### src/rtl/mod_counter_if.sv
// mod_counter control/status bundle.
// Prescale field exists only with COUNTER_PRESCALE_EN.
interface mod_counter_if #(
  parameter int WIDTH = 8
`ifdef COUNTER_PRESCALE_EN
  , parameter int PRESCALE_WIDTH = 4
`endif
);
  logic             i_enable;
  logic             i_up;
  logic [1:0]       i_mode;
  logic             i_clear;
  logic             i_load;
  logic [WIDTH-1:0] i_load_value;
  logic [WIDTH-1:0] i_max_val;
`ifdef COUNTER_PRESCALE_EN
  logic [PRESCALE_WIDTH-1:0] i_prescale;
`endif
  logic [WIDTH-1:0] o_count;
  logic             o_carry;
  logic             o_at_terminal;
  logic             o_done;

  modport master (
    output i_enable, i_up, i_mode, i_clear,
    output i_load, i_load_value, i_max_val,
`ifdef COUNTER_PRESCALE_EN
    output i_prescale,
`endif
    input  o_count, o_carry, o_at_terminal, o_done
  );

  modport slave (
    input  i_enable, i_up, i_mode, i_clear,
    input  i_load, i_load_value, i_max_val,
`ifdef COUNTER_PRESCALE_EN
    input  i_prescale,
`endif
    output o_count, o_carry, o_at_terminal, o_done
  );
endinterface

### src/rtl/mod_counter.sv
// Up/down modulo counter: wrap/saturate/one-shot, carry pulse.
// Optional clock-enable prescaler under COUNTER_PRESCALE_EN.
module mod_counter #(
  parameter int WIDTH = 8
`ifdef COUNTER_PRESCALE_EN
  , parameter int PRESCALE_WIDTH = 4
`endif
) (
  input  logic         i_clk,
  input  logic         i_rst,
  mod_counter_if.slave bus
);
  localparam logic [1:0] MODE_SAT = 2'b01;
  localparam logic [1:0] MODE_ONE = 2'b10;

  logic [WIDTH-1:0] r_count;
  logic             r_carry;
  logic             r_done;
  logic [WIDTH-1:0] w_count_nxt;
  logic             w_carry_nxt;
  logic             w_done_nxt;
  logic [WIDTH-1:0] w_load_sat;
  logic             w_tick;
  logic             w_step;
  logic             w_sat;
  logic             w_one;

`ifdef COUNTER_PRESCALE_EN
  logic [PRESCALE_WIDTH-1:0] r_div;
  logic [PRESCALE_WIDTH-1:0] w_div_nxt;

  // >= so a lowered Prescale ticks on the next enabled cycle
  assign w_tick = (r_div >= bus.i_prescale);

  // divider advances only while enabled and not done
  always_comb begin
    w_div_nxt = r_div;
    if (bus.i_clear || bus.i_load) begin
      w_div_nxt = '0;
    end else if (bus.i_enable && !r_done) begin
      w_div_nxt = w_tick ? '0 : r_div + PRESCALE_WIDTH'(1);
    end
  end

  // divider register
  always_ff @(posedge i_clk) begin
    if (i_rst) r_div <= '0;
    else       r_div <= w_div_nxt;
  end
`else
  assign w_tick = 1'b1;
`endif

  assign w_sat  = (bus.i_mode == MODE_SAT);
  assign w_one  = (bus.i_mode == MODE_ONE);
  assign w_step = bus.i_enable && w_tick && !r_done;
  assign w_load_sat = (bus.i_load_value > bus.i_max_val)
                    ? bus.i_max_val : bus.i_load_value;

  // next count/carry/done: clear > load > step > hold
  always_comb begin
    w_count_nxt = r_count;
    w_carry_nxt = 1'b0;
    w_done_nxt  = r_done;
    if (bus.i_clear) begin
      w_count_nxt = '0;
      w_done_nxt  = 1'b0;
    end else if (bus.i_load) begin
      w_count_nxt = w_load_sat;
      w_done_nxt  = 1'b0;
    end else if (w_step) begin
      if (bus.i_up) begin
        if (r_count < bus.i_max_val) begin
          w_count_nxt = r_count + WIDTH'(1);
        end else if (w_one) begin
          w_done_nxt = 1'b1;
        end else if (!w_sat) begin
          w_count_nxt = '0;
          w_carry_nxt = 1'b1;
        end
      end else begin
        if (r_count != '0) begin
          w_count_nxt = r_count - WIDTH'(1);
        end else if (w_one) begin
          w_done_nxt = 1'b1;
        end else if (!w_sat) begin
          w_count_nxt = bus.i_max_val;
          w_carry_nxt = 1'b1;
        end
      end
    end
  end

  // state registers with synchronous reset
  always_ff @(posedge i_clk) begin
    if (i_rst) begin
      r_count <= '0;
      r_carry <= 1'b0;
      r_done  <= 1'b0;
    end else begin
      r_count <= w_count_nxt;
      r_carry <= w_carry_nxt;
      r_done  <= w_done_nxt;
    end
  end

  assign bus.o_count = r_count;
  assign bus.o_carry = r_carry;
  assign bus.o_done  = r_done;
  assign bus.o_at_terminal =
    (bus.i_up && (r_count >= bus.i_max_val)) ||
    (!bus.i_up && (r_count == '0));
endmodule

### src/flat_wrapper.sv
// flat-port wrapper written by rule: the top's interface ports become plain ports
module mod_counter_flat 
#(
  parameter int WIDTH = 8

)
  (i_clk, i_rst, bus_i_enable, bus_i_up, bus_i_mode, bus_i_clear, bus_i_load, bus_i_load_value, bus_i_max_val, bus_o_count, bus_o_carry, bus_o_at_terminal, bus_o_done);
  mod_counter_if #(.WIDTH(WIDTH)) bus_i ();
  input  logic i_clk;
  input  logic i_rst;
  input wire logic [$bits(bus_i.i_enable)-1:0] bus_i_enable;
  input wire logic [$bits(bus_i.i_up)-1:0] bus_i_up;
  input wire logic [$bits(bus_i.i_mode)-1:0] bus_i_mode;
  input wire logic [$bits(bus_i.i_clear)-1:0] bus_i_clear;
  input wire logic [$bits(bus_i.i_load)-1:0] bus_i_load;
  input wire logic [$bits(bus_i.i_load_value)-1:0] bus_i_load_value;
  input wire logic [$bits(bus_i.i_max_val)-1:0] bus_i_max_val;
  output wire logic [$bits(bus_i.o_count)-1:0] bus_o_count;
  output wire logic [$bits(bus_i.o_carry)-1:0] bus_o_carry;
  output wire logic [$bits(bus_i.o_at_terminal)-1:0] bus_o_at_terminal;
  output wire logic [$bits(bus_i.o_done)-1:0] bus_o_done;
  assign bus_i.i_enable = bus_i_enable;
  assign bus_i.i_up = bus_i_up;
  assign bus_i.i_mode = bus_i_mode;
  assign bus_i.i_clear = bus_i_clear;
  assign bus_i.i_load = bus_i_load;
  assign bus_i.i_load_value = bus_i_load_value;
  assign bus_i.i_max_val = bus_i_max_val;
  assign bus_o_count = bus_i.o_count;
  assign bus_o_carry = bus_i.o_carry;
  assign bus_o_at_terminal = bus_i.o_at_terminal;
  assign bus_o_done = bus_i.o_done;
  mod_counter #(.WIDTH(WIDTH)) u_core (.i_clk(i_clk), .i_rst(i_rst), .bus(bus_i));
endmodule
### config.mk
export PLATFORM = ihp-sg13g2
export DESIGN_NAME = mod_counter_flat
export DESIGN_NICKNAME = d
export VERILOG_FILES = /design/src/rtl/mod_counter_if.sv /design/src/rtl/mod_counter.sv /design/src/flat_wrapper.sv
export SDC_FILE = /design/constraint.sdc
export NUM_CORES = 1
export LEC_CHECK = 0
export ABC_AREA = 1
export BUFFER_PORTS_ARGS = -buffer_cell sg13g2_buf_2
export CAP_MARGIN = 20
export CORE_ASPECT_RATIO = 1.4
export CORE_MARGIN = 18
export CORE_UTILIZATION = 40
export DETAILED_ROUTE_END_ITERATION = 8
export GPL_TIMING_DRIVEN = 0
export PLACE_DENSITY = 0.64
export SYNTH_ARGS = -nofsm -noshare
export SYNTH_HDL_FRONTEND = slang
export SYNTH_SLANG_ARGS = --single-unit
### constraint.sdc
create_clock -name i_clk -period 3.3 [get_ports i_clk]
set_clock_uncertainty 0.05 [all_clocks]
set_input_delay 0.165 -clock i_clk [delete_from_list [all_inputs] [get_ports i_clk]]
set_output_delay 0.165 -clock i_clk [all_outputs]
set_load 0.02 [all_outputs]
; After elaboration in Yosys (flattened, before gate mapping)
; Index checks and enable logic that the tools add are counted.
[totals]
elab_cells = 50
latch_bits = 0
mem_count = 0
inputBits = 24
output_inout_bits = 11
mem_bits_rw = 0
mem_bits_ro = 0
register_bits = 10
[classes]
n_lt_le_gt_ge = 3
bitwise = 1
add_sub_neg = 2
n_eq_ne = 8
div_mod_pow = 0
shifts = 0
n_mux = 19
multipliers = 0
reduce_logical = 14
[ops]
columns = operator, count
row1 = $mux 8, 10
row2 = $ne 4x4->1 const B, 4
row3 = $mux 1, 9
row4 = $add 8x1->8 const B, 1
row5 = $ge 8x8->1, 1
row6 = $gt 8x8->1, 1
row7 = $logic_not 8->1, 1
row8 = $lt 8x8->1, 1
row9 = $reduce_bool 8->1, 1
row10 = $sub 8x1->8 const B, 1
row11 = $reduce_and 5->1, 1
row12 = $ne 2x2->1 const B, 2
row13 = $reduce_or 4->1, 1
row14 = $logic_and 1x1->1, 3
row15 = $reduce_and 3->1, 1
row16 = $reduce_or 3->1, 1
row17 = $eq 2x1->1 const B, 1
row18 = $eq 2x2->1 const B, 1
row19 = $logic_not 1->1, 2
row20 = $reduce_bool 2->1, 1
row21 = $reduce_or 2->1, 1
row22 = $logic_or 1x1->1, 1
row23 = $not 1->1, 1

; Logic depth before layout (Yosys ltp)
; Gate-level depths: netlist of run 1.
[depth]
depth_word = 7
depth_mapped = 17
depth_no_buf = 17

; Worst setup path after synthesis of run 1
; OpenSTA, ideal clock, no wires.
[synth_path]
path_type = register to register
startpoint = register u_core.r_count[1], in the netlist u_core.bus.o_count[1]
endpoint = register u_core.r_count[5], in the netlist u_core.bus.o_count[5]
t_arrival_ps = 1281
t_required_ps = 3129
path_stages_with_launch = 14
path_slack_ps = 1848
period_less_slack_ps = 1452
n_path_buf = 0
setup_time_ps = 121
path_cell_list = dfrbpq_1 nor2_2 nand4_1 nor2_2 nand2_2 nor2_2 inv_2 nand2_2 nand3_1 nand2_2 nand2_2 nand2_1 nand2_1 nor2b_1
[synth_between]
elab_chain_len = 5
word_cells_on_any_way = 14
classes_between = add/sub (2) / order compare (1) / eq/ne (4) / mux (5) / reduce/logical (2)
[synth_rtl]
columns = element, line
row1 = "start, declared", mod_counter.sv:16  ; logic [WIDTH-1:0] r_count;
row2 = "start signal, assigned", mod_counter.sv:101  ; r_count <= w_count_nxt;
row3 = $sub 8x1->8 (tied with other cells), mod_counter.sv:83  ; w_count_nxt = r_count - WIDTH'(1);
row4 = "$mux 8, on equally long branches", "mod_counter.sv:82, mod_counter.sv:73"
row5 = $mux 8, mod_counter.sv:72  ; if (bus.i_up) begin
row6 = $mux 8, mod_counter.sv:71  ; end else if (w_step) begin
row7 = $mux 8, mod_counter.sv:68  ; end else if (bus.i_load) begin
; Parallel ways exist; a longest one is shown, timed or not. The select of a mux whose other input is x is not followed.
; A chain may end at the register's enable or synchronous reset.

; Worst setup path after layout of run 1
[layout_path]
startpoint = register u_core.r_count[1], in the netlist u_core.bus.o_count[1]
endpoint = register u_core.r_count[3], in the netlist u_core.bus.o_count[3]
; Same word-level chain as after synthesis.

==> impl_results.md, run 1 <==
* Post-layout min period at 1.79 ns
* Max-slew violation count at 0
* DP Worst Slack at 1.52 ns
* Fin util at 50.8%
* Ranking of synthesized cells by area: dfrbpq_1, nand2_1, a21oi_1, o21ai_1, nor2_1
* Sw frac at 29.3%
* CP Cell Sequence: nor2_2 -> nand4_1 -> nor2_2 -> nand2_2 -> nor2_2 -> inv_2 -> nand2_2 -> nand3_1 -> nand2_2 -> nand2_2 -> buf_1 -> nand2_1 -> nand2_1 -> nor2_1
* Crit-path max FO at 8
* TritonRoute pass-1 iters at 4
* Core Region at 0.00515 mm^2
* CP Capture Type: register
* Setup crit start: u_core.bus.o_count[1]
* Unrepaired setup endpoints after global routing: false
* Cell area after layout at 0.00261 mm^2
* Switching power total at 0.104 mW
* Wirelength per Cell at 18.3 um
* Yosys top cell by area: dfrbpq_1
* Post-route setup TNS at 0 ns
* Total CTS buffers at 3
* Max-cap violations at 0
* Largest net degree at the start of global routing at 9
* Nets@finish at 286
* GP Congestion at 0.480
* Dpl cell area at 0.00257 mm^2
* Clk sinks at 10
* Top-level I/O count at 35
* DRC violations left at 0
* Ys flop type: dfrbpq_1
* Die width at slightly below 100 um
* H-tree Lvls at 1
* FF-to-FF End: u_core.bus.o_count[3]
* Post_cts resized at 0
* PD cells at about 140 mW/mm^2
* Detail Route Antenna Nets at 0
* Post-DP HPWL at roughly 4200 um
* Well Taps at 0
* Clock buffer depth at 2
* Die area at 0.0121 mm^2
* # hold bufs at CTS at 0
* Final period util at 54.1%
* Total track usage at 5.61%
* Initial Util at a little over two fifths
* CP most frequent cell: nand2_2
* First-pass GRT wire length at 7620 um
* Worst slew pin tran at 0.238 ns
* Number of cell rows at 22
* Final worst slack at around 1.5 ns
* Max-fanout violation count at 0
* CTS tree: done
* CP max stage delay at between 0.2 and 0.25 ns
* Worst-Skew Late Latency at 0.16 ns
* Register area at about 500 um^2
* Clock transition at path regs at ~0.040 ns
* R2r worst-path depth at 14
* Via Count at 1371
* Worst EP arrival at 1.78 ns
* Initial drt markers at 60
* FMAX at approximately 560 MHz
* Worst min path class: in2reg
* Hold slack at ~0.13 ns
* Run status: complete, no violations
* Worst slew margin at 90.5%
* CP startpoint kind: register
* Root Buffer: buf_4
* Synthesis-to-finish area growth at 20.2%
* Synth unique cells at 25
* Required time of the critical path at 3.29 ns
* Flops & latches, synth at 10
* PnR Total Power at 0.354 mW
* Combinational power share at 33.6%
* Post-Layout Cell Count at between 200 and 300
* R2R Path Start: u_core.bus.o_count[1]
* Synth warnings at 1
* Post-Synthesis Cell Area at between 0.002 and 0.0025 mm^2
* Initial antenna violation count at 0
* Internal at about 0.25 mW
* Final wirelength at 4750 um
* Die H at 123 um
* Post-synthesis sequential area ratio at 22.5%
* Crit path to: u_core.bus.o_count[3]
* Seq pwr share at 50.2%
* Setup violators final at 0
* Synthesized area per cell at 10.3 um^2
* Max VDD drop at between 0.0015 and 0.002 V
* Diode count at 0
* Hold path cells at 4
* Final Hold Viols at 0
* Top cell type's share of synthesized area at 22.5%
* Pleak at 159 nW
* Input/output buffers at 34
* Clock power share at about 16%
* Area occupied by multi-input gates at 0.00150 mm^2
* Synthesized instance count at about 210
* Worst reg2reg setup slack at 1.51 ns
* Vias per cell at 5.27
* Share of cells above drive strength 1 at 20.0%
* Number of global-route vias before repair at 1365
* Crit path max-delay cell type: nand4_1
* Gr ovfl total at 0
* Crit Path Class: reg2reg
* Postcts setup bufs at 0
* Layout fillers at 364
* Post-placement cell count at 257
## worst max-delay path: cells and delay by family, from the launching register on
family / cells / cell delay (ns)
simple gates: 12 / 1.20
flops: 1 / 0.22
buf+inv: 2 / 0.20
## worst min-delay path by stage
stage / from / to / slack (ns)
finish: i_rst / u_core.bus.o_count[7] / 0.13
global route: bus_i_clear / u_core.bus.o_count[7] / 0.14
CTS: i_rst / u_core.bus.o_count[7] / 0.13
detailed placement: u_core.bus.o_done / u_core.bus.o_done / 0.26
global placement: u_core.bus.o_done / u_core.bus.o_done / 0.25
floorplan: bus_i_mode[1] / u_core.bus.o_done / 0.23
## sequential cells by signal, summed over array words and instances, names as in the netlist
register            flops
u_core.bus.o_done       1
u_core.bus.o_carry      1
u_core.bus.o_count      8
## cells in the mapped netlist (3+ instances only)
master,n
nand2_2,6
inv_1,27
dfrbpq_1,10
xnor2_1,6
nand2b_1,4
a21oi_1,23
inv_2,3
a22oi_1,6
nor2_2,4
nor2b_1,4
nand2_1,51
nand3_1,10
nor2_1,21
o21ai_1,21
nor3_1,3
## cells in the final DEF, fill, tap and decap left out, drive strengths merged
| cell | count |
|---|---|
| nor3 | 3 |
| nor2b | 4 |
| a22oi | 6 |
| tiehi | 10 |
| inv | 30 |
| buf | 41 |
| a21oi | 24 |
| nor2 | 25 |
| dfrbpq | 10 |
| nand2 | 57 |
| xnor2 | 6 |
| and2 | 2 |
| nand3b | 1 |
| nor4 | 1 |
| nand3 | 10 |
| a21o | 2 |
| xor2 | 1 |
| nand2b | 4 |
| o21ai | 21 |
| a221oi | 1 |
| nand4 | 1 |
## area by class of cell
class,count,share of cell area (%)
Buffer,1,0.555
Clock buffer,3,1.67
Inverter,30,6.45
Multi-Input combinational cell,169,57.2
Sequential cell,10,18.7
Tie cell,10,2.78
Timing Repair Buffer,37,12.6
## power groups by stage
stage	Sequential (mW)	Clock (mW)	Combinational, mW
global route	0.179	0.0627	0.134
detailed placement	0.180	0	0.118
floorplan	0.182	0	0.0774
finish	0.178	0.0572	0.119
CTS	0.178	0.0594	0.119
global placement	0.180	0	0.116
## logic make-up (layout without fill, tap and decap cells)
logic type      after synthesis  count (layout)  synth area share [%]
simple gates                108             108                  40.2
compound gates               54              54                  23.8
buf+inv                      31              71                  8.42
flops                        10              10                  22.5
xor+xnor                      7               7                  4.67
other cells                   1              10                 0.334
## per-layer routing
layer | vias up | GRT usage (%) | routed length, um
Metal2 | 579 | 15.4 | 2820
Metal1 | 784 | - | -
Metal5 | - | 0 | 0
Metal4 | 0 | 0 | 62
Metal3 | 8 | 7.81 | 1870
No activity file was read; power rests on OpenSTA's default activity.
==> run 2, diff against run 1 <==
Settings changed: ABC_AREA 1 to 0.
Clock period 3.3 ns to 1.6 ns, I/O delays scaled along.
==> impl_results.md, run 2 <==
* Run status: complete, no violations
* Number of global-route vias before repair at 1880
* Commonest cells after routing, fill and taps aside: buf_2, buf_1, o21ai_1, nor2_1, nand3_1
* Wirelength per Cell at around 24 um
* Post-Synthesis Cell Area at 0.00288 mm^2
* Die area at between 0.01 and 0.015 mm^2
* Initial antenna violation count at 0
* Top cell type's share of synthesized area at roughly 17%
* Setup violators final at 0
* Sw frac at 31.7%
* Top-level I/O count at 35
* FMAX at between 600 and 700 MHz
* Synth warnings at 1
* Total track usage at under 10%
* Total CTS buffers at 3
* Ranking of synthesized cells by area: dfrbpq_1, o21ai_1, nor2_1, xnor2_1, a21oi_1
* Ys flop type: dfrbpq_1
* Final Hold Viols at 0
* Nets@finish at about 340
* Synthesized instance count at roughly 240
* PD cells at 250 mW/mm^2
* Max reg flops at 8
* Clock buffer depth at 2
* Unrepaired setup endpoints after global routing: true
* Largest net degree at the start of global routing at 9
* H-tree Lvls at 1
* Detail Route Antenna Nets at 0
* Post-layout min period at roughly 1.6 ns
* CP Cell Sequence: buf_16 -> nor4_2 -> a21oi_2 -> or2_1 -> nor3_2 -> buf_1 -> a221oi_1 -> a221oi_1 -> a21o_1
* Clock power share at 14.3%
* Diode count at 0
* Post-DP HPWL at 6010 um
* Commonest cells post-synth: o21ai_1, nor2_1, a21oi_1, nand2b_1, nand3_1
* Number of cell rows at 26
* Max-slew violation count at 0
* CP most frequent cell: a221oi_1
* Flops & latches, synth at 10
* Count leader, synth: o21ai_1
* Clock transition at path regs at 0.04 ns
* GP Congestion at 0.486
* DRC violations left at 0
* Initial Util at 41.2%
* Initial drt markers at 140
* Share of cells above drive strength 1 at 23.3%
* Internal at 0.621 mW
* Combinational power share at 45.6%
* Required time of the critical path at 1.61 ns
* Max-fanout violation count at 0
* Hold slack at 0.0862 ns
* Pleak at 226 nW
* Leading cell type in the layout, fill and taps excluded: buf_2
* Gr ovfl total at 0
* Post-synthesis sequential area ratio at 17.0%
* Worst slew pin tran at 0.333 ns
* Clk sinks at 10
* Yosys top cell by area: dfrbpq_1
* TritonRoute pass-1 iters at 4
* Synth unique cells at 34
* Crit-path max FO at 4
* CP max stage delay at 0.23 ns
* # hold bufs at CTS at 0
* Max-cap violations at 0
* CTS tree: done
* Worst-Skew Late Latency at 0.17 ns
* Well Taps at 0
* Synthesis-to-finish area growth at 26.8%
* Crit path max-delay cell type: nor4_2
* Core Region at 0.00698 mm^2
* Die H at 136 um
* Crit Path Class: reg2reg
* Max VDD drop at 0.00345 V
* CP Capture Type: register
* Worst min path class: in2reg
* Post-placement cell count at approximately 300
* Worst EP arrival at 1.59 ns
* First-pass GRT wire length at 11800 um
* Via Count at 1944
* CP startpoint kind: register
* Final wirelength at approximately 7500 um
* Die width at 108 um
* Seq pwr share at 40.1%
* Synthesized area per cell at 11.8 um^2
* Vias per cell at 6.21
* Input/output buffers at 32
* Worst slew margin at around 87%
* Final period util at 98.8%
* Switching power total at 0.289 mW
* Post-Layout Cell Count at 313
* Root Buffer: buf_4
-- run 2: changes by cell type in the layout (fill, tap and decap cells not counted), sizes merged, moves of 9 or more --
cell / previous run / this run
nand2b: 4 / 17
nor2b: 4 / 13
buf: 41 / 78
inv: 30 / 11
nand2: 57 / 10
-- run 2: cell type report --
class / count / area, um^2
fillers: 441 / 3340
multi-input cells: 204 / 2140
repair buffers: 63 / 711
flip-flops and latches: 10 / 499
plain buffers: 12 / 122
tie cells: 10 / 72.6
inverters: 11 / 59.9
clock buffers: 3 / 43.5
-- run 2: path summary, 6_finish.rpt --
kind | from | endpoint | slack [ns] | cells after the start
max | u_core.bus.o_count[2] | u_core.bus.o_count[5] | 0.02 | 9
min | bus_i_mode[0] | u_core.bus.o_done | 0.09 | 3
max reg2reg | u_core.bus.o_count[2] | u_core.bus.o_count[5] | 0.02 | 9
min reg2reg | u_core.bus.o_done | u_core.bus.o_done | 0.26 | 2
-- run 2: logic make-up (layout without fill, tap and decap cells) --
| family | count (synthesis) | after routing | synth area share [%] |
|---|---|---|---|
| compound gates | 58 | 58 | 21.3 |
| xor+xnor | 13 | 13 | 6.56 |
| buf+inv | 28 | 89 | 9.78 |
| flops | 10 | 10 | 17.0 |
| mux | 3 | 3 | 1.89 |
| other cells | 1 | 10 | 0.252 |
| simple gates | 130 | 130 | 43.2 |
-- run 2: per-layer routing --
metal   up-vias  wire length, um  global-route usage [%]
Metal1     1010                -                       -
Metal2      844             3830                    19.0
Metal3       88             2930                    9.79
Metal4        2              778                    1.54
Metal5        -                0                       0
-- run 2: what timing repair did --
action / in CTS / in global routing
cloned: 0 / 0
pin swaps: 10 / 16
setup endpoints to repair: 11 / 10
gates resized for setup: 23 / 15
setup buffers: 14 / 5
-- run 2: power groups by stage --
stage	clock [mW]	combinational [mW]	sequential, mW
floorplan	0	0.239	0.371
global placement	0	0.341	0.365
detailed placement	0	0.353	0.364
CTS	0.137	0.392	0.363
global route	0.146	0.454	0.366
finish	0.130	0.415	0.365
-- run 2: stage by stage --
stage | cell area [um^2] | utilization [%] | setup slack (ns) | TNS [ns] | total power [mW]
after global routing | 3650 | 52.2 | -0.0749 | -0.485 | 0.967
after floorplan | 2940 | - | 0.121 | 0 | 0.610
final | 3650 | 52.2 | 0.0192 | 0 | 0.910
after global placement | 3230 | 46.3 | -0.0435 | -0.0482 | 0.706
after detailed placement | 3330 | 47.6 | -0.414 | -2.70 | 0.717
after CTS | 3550 | 50.9 | -0.0164 | -0.0164 | 0.892
-- run 2: critical path: cells and delay by family (launching register included) --
family | cells | cell delay, ns
AO/OA/AOI/OAI | 4 | 0.51
buffers and inverters | 2 | 0.18
flip-flops | 1 | 0.21
AND/OR/NAND/NOR | 3 | 0.52
==> run 3, diff against run 2 <==
Settings changed: REMOVE_ABC_BUFFERS set to 1.
==> impl_results.md, run 3 (same netlist as run 2, synthesis figures left out) <==
* Crit path max-delay cell type: nor4_2
* Initial antenna violation count at 0
* Number of cell rows at 26
* Via Count at 1925
* Largest net degree at the start of global routing at 9
* Clock transition at path regs at roughly 0.040 ns
* Max-slew violation count at 0
* CP Cell Sequence: buf_2 -> nor4_2 -> a21oi_2 -> or2_2 -> nor3_2 -> a21o_2 -> buf_4 -> a221oi_1 -> a21o_1
* CP max stage delay at 0.19 ns
* GP Congestion at between 0.4 and 0.5
* Detail Route Antenna Nets at 0
* Crit-path max FO at 8
* Initial drt markers at 235
* Crit Path Class: reg2reg
* Worst EP arrival at about 1.5 ns
* CP startpoint kind: register
* Die width at 108 um
* Input/output buffers at 34
* Fin util at around 47%
* CP delay by family, top: compound AO/OA/AOI/OAI gates
* Leading cell type in the layout, fill and taps excluded: buf_2
* Buf+Inv Stages, Crit Path at 2
* Post-layout min period at 1.53 ns
* Pleak at 240 nW
* CTS tree: done
* Synthesis-to-finish area growth at 15.2%
* Final worst slack at about 0.067 ns
* Final Hold Viols at 0
* Share of cells above drive strength 1 at 19.5%
* Worst slew margin at 85.6%
* Final wirelength at 6980 um
* FMAX at 652 MHz
* Die H at 136 um
* Worst reg2reg setup slack at 0.07 ns
* Max-fanout violation count at 0
* Core Region at 0.00698 mm^2
* Worst-Skew Late Latency at 0.17 ns
* Nets@finish at 323
* Root Buffer: buf_4
* PD cells at around 250 mW/mm^2
* Diode count at 0
* First-pass GRT wire length at 11000 um
* Max VDD drop at just under 0.002 V
* Die area at 0.0147 mm^2
* Final period util at 95.8%
* # hold bufs at CTS at 0
* H-tree Lvls at 1
* TritonRoute pass-1 iters at 4
* Run status: complete, no violations
* Top-level I/O count at 35
* Well Taps at 0
* Worst slew pin tran at around 0.36 ns
* Post-DP HPWL at 5680 um
* DRC violations left at 0
* CP Capture Type: register
* Vias per cell at 6.48
* Initial Util at around two fifths
* Setup violators final at 0
* Clk sinks at 10
* DP Worst Slack at -0.228 ns
* Worst min path class: in2reg
* Number of global-route vias before repair at 1771
* Total CTS buffers at 3
* Required time of the critical path at 1.61 ns
* Clock buffer depth at 2
* Total track usage at 6.66%
* Commonest cells after routing, fill and taps aside: buf_2, o21ai_1, nor2_1
* Gr ovfl total at 0
* Max reg flops at 8
* Max-cap violations at 0
* Wirelength per Cell at 23.5 um
* PnR Total Power at 0.841 mW
==> run 3: worst paths after layout <==
kind | startpoint | depth (start not counted) | end
max | u_core.bus.o_count[3] | 9 | u_core.bus.o_count[5]
min | bus_i_mode[0] | 3 | u_core.bus.o_done
max reg2reg | u_core.bus.o_count[3] | 9 | u_core.bus.o_count[5]
min reg2reg | u_core.bus.o_done | 2 | u_core.bus.o_done
==> run 3: timing repair <==
item	CTS	global route
pin swaps	4	6
setup buffers	3	3
setup endpoints to repair	11	11
resized for setup	7	11
==> run 3: cell type report <==
cell class                      count  area [um^2]
Sequential cell                    10          490
Inverter                           11         59.9
Clock buffer                        3         43.5
Tie cell                           10         72.6
Timing Repair Buffer               59          535
Multi-Input combinational cell    204         2110
Fill cell                         455         3670
==> run 3: stage by stage <==
step | cell area (um^2) | hold WS (ns) | TNS [ns] | instances
floorplan | 2720 | 0.171 | 0 | 235
global placement | 3030 | 0.242 | -0.642 | 269
detailed placement | 3170 | 0.248 | -1.58 | 288
CTS | 3260 | 0.0862 | 0 | 294
global route | 3310 | 0.0985 | -0.00313 | 297
finish | 3310 | 0.0854 | 0 | 297
==> run 3: power breakdown <==
part	switching (mW)	internal, mW
Clock	0.0620	0.0690
Sequential	0.00591	0.353
Combinational	0.201	0.149
Total	0.269	0.571
==> run 3: worst min-delay path, cell delays in order <==
cell and delay (ns):
buf_2 0.06, or4_1 0.08, a21oi_1 0.05
==> run 3: layer usage <==
layer	wire, um	GRT usage, %	vias up
Metal4	625	0.558	0
Metal1	-	-	971
Metal2	3620	18.4	870
Metal3	2730	8.85	84
Metal5	0	0	-
